`src/rtl/cam_pkg.sv`:
```
// Shared definitions for the OV7670 capture path: FSM encoding, default
// buffer geometry and the RGB444 bit positions kept in the RGB111 reduction.
package cam_pkg;

  localparam int CAM_X_DEF = 160;
  localparam int CAM_Y_DEF = 120;

  localparam logic [2:0] S_VBLANK    = 3'd0;
  localparam logic [2:0] S_SKIP      = 3'd1;
  localparam logic [2:0] S_LINE_IDLE = 3'd2;
  localparam logic [2:0] S_BYTE0     = 3'd3;
  localparam logic [2:0] S_BYTE1     = 3'd4;

  // MSB of each 4-bit channel: R in byte0[3:0], G in byte1[7:4], B in byte1[3:0]
  localparam int R_BIT = 3;
  localparam int G_BIT = 7;
  localparam int B_BIT = 3;

endpackage

```
`src/rtl/cam_px_pack.sv`:
```
// Combinational RGB444 byte pair to RGB111 {R,G,B} reduction.
module cam_px_pack
  import cam_pkg::*;
(
  input  logic [7:0] byte0,
  input  logic [7:0] byte1,
  output logic [2:0] px
);

  logic unused_bits;

  assign px          = {byte0[R_BIT], byte1[G_BIT], byte1[B_BIT]};
  assign unused_bits = ^{byte0, byte1};

endmodule

```
`src/rtl/cam_capture_rgb111.sv`:
```
// Camera capture stage: pairs OV7670 bytes into RGB111 pixels and writes them
// linearly into the frame buffer, flagging completed frames and malformed lines.
module cam_capture_rgb111
  import cam_pkg::*;
#(
  parameter int CAM_SCREEN_X = CAM_X_DEF,
  parameter int CAM_SCREEN_Y = CAM_Y_DEF,
  parameter int AW           = 15,
  parameter int DW           = 3
) (
  input  logic          clk,
  input  logic          rst,
  input  logic [7:0]    data,
  input  logic          vsync,
  input  logic          href,
  input  logic          en,
  output logic [AW-1:0] mem_px_addr,
  output logic [DW-1:0] mem_px_data,
  output logic          px_wr,
  output logic          frame_done,
  output logic          line_err
);

  localparam logic [7:0]    COL_END   = 8'(CAM_SCREEN_X);
  localparam logic [7:0]    ROW_END   = 8'(CAM_SCREEN_Y);
  localparam logic [AW-1:0] LINE_STEP = AW'(CAM_SCREEN_X);

  logic [2:0]    state;
  logic          vsync_p0;
  logic [7:0]    byte0_p0;
  logic [7:0]    col;
  logic [7:0]    row;
  logic [AW-1:0] base;
  logic          frame_act;
  logic          err_seen;

  logic          vs_rise;
  logic          vs_fall;
  logic          row_live;
  logic          col_live;
  logic          capturing;
  logic          eol;
  logic [2:0]    px_p0;

  cam_px_pack u_px_pack (
    .byte0 (byte0_p0),
    .byte1 (data),
    .px    (px_p0)
  );

  assign vs_rise   = vsync & ~vsync_p0;
  assign vs_fall   = ~vsync & vsync_p0;
  assign row_live  = (row < ROW_END);
  assign col_live  = (col < COL_END);
  assign capturing = (state == S_LINE_IDLE) || (state == S_BYTE0) || (state == S_BYTE1);

  // href dropping after a complete or dangling pixel closes the line
  always_comb begin
    eol = 1'b0;
    if (capturing && !vs_rise && !href && (state == S_BYTE0 || state == S_BYTE1))
      eol = 1'b1;
  end

  always_ff @(posedge clk or posedge rst) begin
    if (rst) begin
      state       <= S_VBLANK;
      vsync_p0    <= 1'b0;
      byte0_p0    <= '0;
      col         <= '0;
      row         <= '0;
      base        <= '0;
      frame_act   <= 1'b0;
      err_seen    <= 1'b0;
      mem_px_addr <= '0;
      mem_px_data <= '0;
      px_wr       <= 1'b0;
      frame_done  <= 1'b0;
      line_err    <= 1'b0;
    end else begin
      vsync_p0   <= vsync;
      px_wr      <= 1'b0;
      frame_done <= 1'b0;
      line_err   <= 1'b0;

      case (state)
        S_VBLANK: begin
          col       <= '0;
          row       <= '0;
          base      <= '0;
          err_seen  <= 1'b0;
          frame_act <= 1'b0;
          if (vs_fall) begin
            frame_act <= en;
            state     <= en ? S_LINE_IDLE : S_SKIP;
          end
        end

        S_SKIP: begin
          if (vs_rise)
            state <= S_VBLANK;
        end

        S_LINE_IDLE, S_BYTE0: begin
          if (vs_rise) begin
            frame_done <= frame_act && !row_live;
            state      <= S_VBLANK;
          end else if (href) begin
            byte0_p0 <= data;
            state    <= S_BYTE1;
          end else if (state == S_BYTE0) begin
            state <= S_LINE_IDLE;
          end
        end

        S_BYTE1: begin
          if (vs_rise) begin
            frame_done <= frame_act && !row_live;
            state      <= S_VBLANK;
          end else if (href) begin
            if (row_live && col_live) begin
              px_wr       <= 1'b1;
              mem_px_addr <= base + AW'(col);
              mem_px_data <= DW'(px_p0);
              col         <= col + 8'd1;
            end else if (row_live && !err_seen) begin
              line_err <= 1'b1;
              err_seen <= 1'b1;
            end
            state <= S_BYTE0;
          end else begin
            if (row_live && !err_seen)
              line_err <= 1'b1;
            state <= S_LINE_IDLE;
          end
        end

        default: state <= S_VBLANK;
      endcase

      // Row base advances by one line; it stops at the frame end so it never leaves AW
      if (eol) begin
        col      <= '0;
        err_seen <= 1'b0;
        if (row_live) begin
          row  <= row + 8'd1;
          base <= base + LINE_STEP;
        end
      end
    end
  end

endmodule
```
`config.mk`:
```
export PLATFORM = ihp-sg13g2
export DESIGN_NAME = cam_capture_rgb111
export DESIGN_NICKNAME = d
export VERILOG_FILES = /design/src/rtl/cam_pkg.sv /design/src/rtl/cam_px_pack.sv /design/src/rtl/cam_capture_rgb111.sv
export SDC_FILE = /design/constraint.sdc
export NUM_CORES = 1
export LEC_CHECK = 0
export BUFFER_PORTS_ARGS = -buffer_cell sg13g2_buf_2
export CORE_ASPECT_RATIO = 0.5
export CORE_MARGIN = 20
export CORE_UTILIZATION = 61
export CTS_CLUSTER_DIAMETER = 150
export DETAILED_ROUTE_END_ITERATION = 16
export GPL_TIMING_DRIVEN = 0
export PLACE_DENSITY = 0.84
export SYNTH_ARGS = -nofsm -noshare
export SYNTH_HDL_FRONTEND = slang
export SYNTH_HIERARCHICAL = 1
export SYNTH_SLANG_ARGS = --single-unit
export TNS_END_PERCENT = 5
```
`constraint.sdc`:
```
create_clock -name clk -period 3.5 [get_ports clk]
set_clock_uncertainty 0.2 [all_clocks]
set_input_delay 0.175 -clock clk [delete_from_list [all_inputs] [get_ports clk]]
set_output_delay 0.175 -clock clk [all_outputs]
set_load 0.005 [all_outputs]
```
# Word level (Yosys, flattened, before mapping)
# Index checks and enable logic that the tools add are counted.
[op_classes]
n_eq_ne = 12
order_cmp = 2
add_sub_neg = 4
n_bitwise = 5
reduce_logical = 22
muxes = 39
[op_table]
columns = ["op", "count"]
rows = [
  ["8-bit 2-to-1 mux", 7],
  ["15-bit 2-to-1 mux", 3],
  ["1-bit 2-to-1 mux", 19],
  ["8-bit by 1-bit adder with 8-bit output, second input constant", 2],
  ["8-bit one-hot mux with 2 select lines", 1],
  ["15-bit by 8-bit adder with 15-bit output", 1],
  ["15-bit by 8-bit adder with 15-bit output, second input constant", 1],
  ["3-bit 2-to-1 mux", 5],
  ["3-bit one-hot mux with 4 select lines", 1],
  ["3-bit inequality test, second input constant", 3],
  ["8-bit by 7-bit less-than comparator with 1-bit output, second input constant", 1],
  ["8-bit less-than comparator, second input constant", 1],
  ["4-bit AND reduction", 2],
  ["3-bit by 2-bit == test with 1-bit output, second input constant", 2],
  ["1-bit logical AND", 6],
  ["3-bit by 2-bit inequality test with 1-bit output, second input constant", 2],
  ["3-bit AND reduction", 2],
  ["5-bit AND reduction", 1],
  ["1-bit logical NOT", 4],
  ["2-bit 2-to-1 mux", 2],
  ["2-bit inequality test, second input constant", 2],
  ["4-bit inequality test, second input constant", 1],
  ["3-bit by 1-bit == test with 1-bit output, second input constant", 1],
  ["3-bit == test, second input constant", 1],
  ["other kinds (8)", 13],
]
[totals]
inputBits = 13
output_inout_bits = 21
elab_cells = 97
ff_bits = 62

# Longest topological paths before layout
# Gate-level depths: netlist of the first run.
[depth]
ltp_word = 9
mapped_depth = 10
mapped_depth_nobuf = 7

# Cells and area by module
# Netlist of the first run, hierarchy kept.
[modules_own_cells]
columns = ["module", "seq_area_each_um2", "instances", "area_each_um2", "cells_per_inst"]
rows = [
  ["cam_capture_rgb111", 3233.3, 1, 5996.4, 342],
  ["cam_px_pack", 0.0, 1, 21.8, 3],
]

# Least setup slack after synthesis of the first run
# OpenSTA, ideal clock, no wires.
[synth_timing]
path_type = "reg-to-reg"
from = "register state[0]"
to = "register base[13]"
slack_ns = 1.876
path_stages_with_launch = 9
setup_time_ns = 0.118
n_path_buf = 1
required_ns = 3.182
arrival_time_ns = 1.306
period_less_slack_ns = 1.624
cell_sequence = "dfrbpq_1 nor2_2 a22oi_1 nor4_2 nor2b_2 and2_1 buf_8 nand4_1 mux2_1"
[synth_via]
elab_chain_cells = 8
word_cells_on_any_way = 14
classes_between = "3 x eq/ne; 4 x mux; 7 x reduce/logical"
[synth_rtl]
columns = ["item", "line", "source"]
rows = [
  ["start, declared", "cam_capture_rgb111.sv:28", "logic [2:0] state;"],
  ["start signal, assigned", "cam_capture_rgb111.sv:94", "state <= en ? S_LINE_IDLE : S_SKIP;"],
  ["3-bit by 2-bit == test with 1-bit output (on tied branches)", "cam_capture_rgb111.sv:55, cam_capture_rgb111.sv:60", ""],
  ["1-bit logical OR (2 in series)", "cam_capture_rgb111.sv:55", "assign capturing = (state == S_LINE_IDLE) || (state == S_BYTE0) || (state == S_BYTE1);"],
  ["1-bit logical AND (3 in series)", "cam_capture_rgb111.sv:60", "if (capturing && !vs_rise && !href && (state == S_BYTE0 || state == S_BYTE1))"],
  ["1-bit 2-to-1 mux", "cam_capture_rgb111.sv:60", ""],
  ["15-bit 2-to-1 mux *", "cam_capture_rgb111.sv:141", "if (eol) begin"],
  ["end signal, assigned", "cam_capture_rgb111.sv:146", "base <= base + LINE_STEP;"],
  ["end, declared", "cam_capture_rgb111.sv:33", "logic [AW-1:0] base;"],
]
# Every way passes the cells marked *; elsewhere a longest branch is shown, timed or not.
# A chain may end at the register's enable or synchronous reset.

# Worst setup path in the final report of the first run
[layout_timing]
from = "input port vsync"
to = "register col[6]"
[layout_via]
elab_chain_cells = 8
word_cells_on_any_way = 12
classes_between = "3 x eq/ne; 2 x mux; 1 x bitwise; 6 x reduce/logical"
[layout_rtl]
columns = ["item", "line", "source"]
rows = [
  ["start, declared", "cam_capture_rgb111.sv:14", "input logic vsync,"],
  ["1-bit bitwise AND *", "cam_capture_rgb111.sv:51", "assign vs_rise = vsync & ~vsync_p0;"],
  ["1-bit logical NOT", "cam_capture_rgb111.sv:60", ""],
  ["1-bit logical AND (3 in series)", "cam_capture_rgb111.sv:60", ""],
  ["1-bit 2-to-1 mux", "cam_capture_rgb111.sv:60", ""],
  ["3-bit by 2-bit inequality test with 1-bit output (no source line), or another cell as far along", "-", ""],
  ["4-bit AND reduction (no source line)", "-", ""],
  ["end signal, assigned", "cam_capture_rgb111.sv:124", "col <= col + 8'd1;"],
  ["end, declared", "cam_capture_rgb111.sv:31", "logic [7:0] col;"],
]
# Marks and branches as above.

==> flow_metrics.tcl, run 1 <==
set metrics [dict create \
    critPathKind "in2reg" \
    place_inst 378 \
    rsz0062_at_grt "no" \
    core_area_mm2 0.00864 \
    wl_metal3_um 4180 \
    die_y_um 107 \
    overflow 0 \
    worst_slack_ns 1.53 \
    start_util 0.642 \
    fin_crit_ns 1.97 \
    wl_metal4_um 339 \
    syn_nets 344 \
    status "finished, violations left" \
    clockBufferDepth 2 \
    routed_via_density 6.17 \
    num_vias 2503 \
    grt_pass1_vias 2603 \
    rows 17 \
    peakVddDrop_mv 1.59 \
    grtUsageTotal 0.0734 \
    crit_family "buffers and inverters" \
    worst_path_max_delay_cell "dlygate4sd3_1" \
    cts_buffers 17 \
    synth.yosys.warnings 4 \
    crit_start "vsync" \
    p_seq_frac 0.583 \
    path_cells "dlygate4sd3_1 > buf_2 > nor2b_1 > o21ai_1 > a21o_1 > buf_1 > buf_1 > o21ai_1 > nor3_1 > xnor2_1 > nor2_1" \
    die_area_mm2 0.0188 \
    first_pass_iters 4 \
    max_stage_delay_ns 0.34 \
    p_int_mw 1.40 \
    avgSynthCellArea_um2 16.8 \
    nets 416 \
    postCtsSetupRepairBufs 0 \
    final_hold_viol_count 0 \
    fin_area_mm2 0.00645 \
    path_buf_inv 4 \
    cap_violations 0 \
    place_ws_ns 1.59 \
    worstPathMaxFanout 8 \
    p_per_area_mw_per_mm2 267 \
    dpl.hpwl_um 7080 \
    drt_iter0_drc 150 \
    violations "max-fanout violations" \
    h-tree-depth 4 \
    period_share 0.564 \
    grt_max_degree 17 \
    drv_fanout 1 \
    start_kind "primary input" \
    fmax_ghz 0.506 \
    wire_per_inst_um 23.3 \
    area_delta_synth_final_pct 16.3 \
    tightest_slew_ns 0.353 \
    metal2_length_um 4940 \
    r2r_start "vsync_p0$_DFF_PP0_" \
    clock_latency_ns 0.33 \
    hold_ws_ns 0.0802 \
    p_sw_frac 0.188 \
    hp-start "row[7]$_DFF_PP0_" \
    drtAntennaViolNets 0 \
    p_clk_frac 0.314 \
    power_frac_comb 0.103 \
    place_area_mm2 0.00593 \
    report.final.slew_viol_count 0 \
    antenna_cells 0 \
    p_leak_nw 179 \
    grt_pass1_wl_um 15600 \
    netlist_area_mm2 0.00555 \
    hold_class "reg2reg" \
    tap_cells 0 \
    timing.slew.headroom 0.859 \
    antenna_found_initial 0 \
    drcViolationCount 0 \
    place.gp.congestion 0.501 \
    endpoint_kind "flip-flop" \
    setup_viol 0 \
    die_x_um 175 \
    routed.top_layer "Metal5" \
    final_cells 406 \
    synthCells 331 \
    cp.required_ns 3.51 \
    ios 34 \
    numClockSinks 59 \
    worstPathArrival_ns 1.98 \
    netSwitchingPower_mw 0.324 \
    io_buffer_count 25 \
    root_buffer "buf_4" \
    clk_pin_slew_ns 0.03 \
    setup_tns_ns 0 \
    drive_gt1_frac 0.123 \
    totalWireLength_um 9460 \
    cts_tree "built" \
]
-- area by class of cell --
cell class | instances | area [µm²]
sequential | 59 | 2890
multi-input combinational | 234 | 2390
inverter | 18 | 98.0
buffer | 20 | 167
fill | 357 | 2180
clock buffer | 17 | 392
clock inverter | 5 | 27.2
timing repair buffer | 53 | 484
-- through the flow --
| step | utilization | power (mW) |
|---|---|---|
| after floorplan | - | 1.12 |
| after global placement | 0.669 | 1.17 |
| after detailed placement | 0.687 | 1.19 |
| after CTS | 0.747 | 1.73 |
| after global routing | 0.747 | 1.78 |
| final | 0.747 | 1.73 |
-- state kept, by name, summed over array words and instances, names as in the netlist --
register and flops:
row 8, mem_px_addr 15, frame_act 1, px_wr 1, state 3, err_seen 1, frame_done 1, byte0_p0 1
base 15, vsync_p0 1, line_err 1, col 8, mem_px_data 3
-- routing by layer --
metal,up-vias,global-route usage
Metal1,1310,-
Metal2,1139,0.185
Metal3,52,0.118
Metal4,2,0.000770
Metal5,-,0
-- power groups by stage --
stage | combinational [mW] | clock (mW) | sequential, mW
finish | 0.177 | 0.542 | 1.01
global route | 0.196 | 0.575 | 1.01
CTS | 0.177 | 0.547 | 1.01
detailed placement | 0.171 | 0 | 1.01
global placement | 0.153 | 0 | 1.01
floorplan | 0.110 | 0 | 1.01
-- final timing paths --
path / endpoint / slack (ns) / cells after the start
max in group asynchronous: px_wr$_DFF_PP0_ / 2.25 / 6
min in group asynchronous: mem_px_addr[5]$_DFFE_PP0P_ / 0.36 / 4
hold / removal: row[7]$_DFF_PP0_ / 0.08 / 1
setup reg to reg: col[6]$_DFFE_PP0P_ / 1.62 / 9
hold reg to reg: row[7]$_DFF_PP0_ / 0.08 / 1
setup / recovery: col[6]$_DFFE_PP0P_ / 1.53 / 11
-- repair_timing --
item                      in CTS  in global routing
resized for setup              0                  0
hold endpoints to repair       9                  0
hold buffers                   6                  0
-- cell usage in the layout, fill, tap and decap left out --
cell	instances
nand4_1	4
mux2_1	11
nand3b_1	2
and2_1	7
nand2b_1	3
a22oi_1	5
nor2_2	1
nor2b_2	2
buf_4	1
inv_1	23
or4_1	2
or2_1	2
buf_1	38
buf_2	28
o21ai_1	29
buf_8	17
nor4_1	2
nor3_1	8
nand2_1	37
nor4_2	1
nor2b_1	7
xor2_1	6
a21oi_1	19
xnor2_1	24
and4_1	3
a221oi_1	3
or3_1	2
nand3_1	10
nor2_1	34
a21o_1	6
dfrbpq_1	59
dlygate4sd3_1	6
and3_1	4
(Power assumes the default switching activity.)
==> inputs of run 2 (changes only) <==
- ABC_AREA: default -> 1
- CORE_UTILIZATION: 61 -> 53
- PLACE_DENSITY: 0.84 -> 0.78
- clock period: 3.5 -> 1.7 ns (I/O delays scaled with it)
==> flow_metrics.tcl, run 2 <==
set metrics [dict create \
    tightest_slew_ns 0.326 \
    setup_viol 5 \
    ios 34 \
    layout.area.seq_mm2 0.00290 \
    hold-path-endpoint "state[2]$_DFFE_PP0P_" \
    setup_tns_ns -0.278 \
    grt_pass1_wl_um 15300 \
    worst_path_max_delay_cell "dfrbpq_2" \
    dpl.hpwl_um 6720 \
    max_stage_delay_ns 0.21 \
    wire_per_inst_um 23.6 \
    clk_pin_slew_ns 0.03 \
    place_ws_ns -0.234 \
    status "finished, violations left" \
    worstPathArrival_ns 1.83 \
    wl_metal3_um 4300 \
    hold_class "in2reg" \
    nets 450 \
    layout_common_cells "dfrbpq_1 (55), inv_1 (52), nand2_1 (51)" \
    io_buffer_count 26 \
    hp-start "vsync" \
    fin_area_mm2 0.00679 \
    num-fill-cells 352 \
    timing.rr.end "byte0_p0[3]$_DFFE_PP0P_" \
    antenna_cells 0 \
    hold_depth 5 \
    path_cells "inv_4 > nor2_2 > buf_1 > buf_1 > buf_1 > buf_1 > buf_1 > buf_1 > buf_1 > buf_1 > buf_1 > buf_1 > inv_1 > nor3_1 > buf_2 > mux2_1" \
    start_kind "flip-flop" \
    die_y_um 110 \
    drcViolationCount 0 \
    cp.required_ns 1.67 \
    final_hold_viol_count 0 \
    cts_buffers 17 \
    num_vias 2633 \
    netlist_area_mm2 0.00524 \
    rows 17 \
    cts_tree "built" \
    die_area_mm2 0.0199 \
    die_x_um 181 \
    antenna_found_initial 0 \
    grt_max_degree 17 \
    first_pass_iters 4 \
    drv_fanout 1 \
    avgSynthCellArea_um2 15.4 \
    fmax_ghz 0.536 \
    r2r_start "state[1]$_DFFE_PP0P_" \
    crit_top_cell "buf_1" \
    rrSetupSlack_ns -0.16 \
    rr_worst_depth 16 \
    p_leak_nw 199 \
    synth.yosys.warnings 4 \
    fin_crit_ns 1.86 \
    root_buffer "buf_8" \
    crit_family "buffers and inverters" \
    place.gp.congestion 0.491 \
    cap_violations 0 \
    clockBufferDepth 2 \
    endpoint_kind "flip-flop" \
    period_share 1.10 \
    report.final.slew_viol_count 0 \
    core_area_mm2 0.00901 \
    critPathKind "reg2reg" \
    p_per_area_mw_per_mm2 743 \
    drt_iter0_drc 155 \
    rsz0062_at_grt "yes" \
    totalWireLength_um 10400 \
    multiInputGateArea_mm2 0.00204 \
    start_util 0.582 \
    drtAntennaViolNets 0 \
    routed_via_density 5.98 \
    numClockSinks 59 \
    wl_metal4_um 614 \
    routed.top_layer "Metal5" \
    grtUsageTotal 0.0680 \
    worst_slack_ns -0.164 \
    path_buf_inv 13 \
    tap_cells 0 \
    grt_pass1_vias 2432 \
    area_delta_synth_final_pct 29.5 \
    h-tree-depth 4 \
    violations "max-fanout violations, negative setup slack" \
    largestRegisters "base (15), mem_px_addr (15)" \
    timing.slew.headroom 0.870 \
    overflow 0 \
    place_area_mm2 0.00558 \
    syn_nets 353 \
    metal2_length_um 5470 \
    peakVddDrop_mv 14.8 \
    clock_latency_ns 0.29 \
    worstPathMaxFanout 3 \
    layout_commonest_cell "dfrbpq_1" \
    power_mw 5.04 \
    synthCells 340 \
    drive_gt1_frac 0.207 \
]
run 2: worst max-delay path by stage:
| stage | cells past startpoint | from | end |
|---|---|---|---|
| CTS | 14 | col[0]$_DFFE_PP0P_ | mem_px_addr[11]$_DFFE_PP0P_ |
| detailed placement | 13 | state[0]$_DFFE_PP0P_ | mem_px_addr[0]$_DFFE_PP0P_ |
| global placement | 2 | rst | mem_px_addr[9]$_DFFE_PP0P_ |
| global route | 16 | state[1]$_DFFE_PP0P_ | byte0_p0[3]$_DFFE_PP0P_ |
| finish | 16 | state[1]$_DFFE_PP0P_ | byte0_p0[3]$_DFFE_PP0P_ |
| floorplan | 1 | rst | base[0]$_DFFE_PP0P_ |
run 2: power by group:
group,internal [mW],switching (mW)
registers,2.22,0.111
logic,0.341,0.447
clock network,1.41,0.509
total,3.97,1.07
run 2: per-stage QoR:
step,hold WS (ns),std cells,util
floorplan,-0.0828,340,-
global placement,-0.0130,366,0.608
detailed placement,-0.0109,380,0.620
CTS,0.0140,417,0.729
global route,0.0428,440,0.754
finish,0.0270,440,0.754
run 2: timing repair:
item,CTS,global route
pin swaps,2,13
gates cloned,0,0
gates resized for setup,8,17
endpoints found under the hold margin,12,0
setup buffers,7,23
hold buffers,8,0
setup endpoints to repair,15,22
run 2: area by class of cell:
cell class	count	area share
sequential	59	0.427
multi-input combinational	221	0.300
clock buffer	17	0.110
timing repair buffer	78	0.106
inverter	50	0.0414
buffer	10	0.0115
clock inverter	5	0.00401
run 2: metal layers:
layer / global-route usage / vias up
Metal1: - / 1320
Metal2: 0.181 / 1198
Metal3: 0.101 / 111
Metal4: 0.000914 / 4
Metal5: 0 / -
run 2: tightest hold or removal path, cell delays in order:
cell    delay (ns)
buf_2         0.06
inv_2         0.03
nor2_2        0.13
nor3_1        0.08
buf_2         0.08
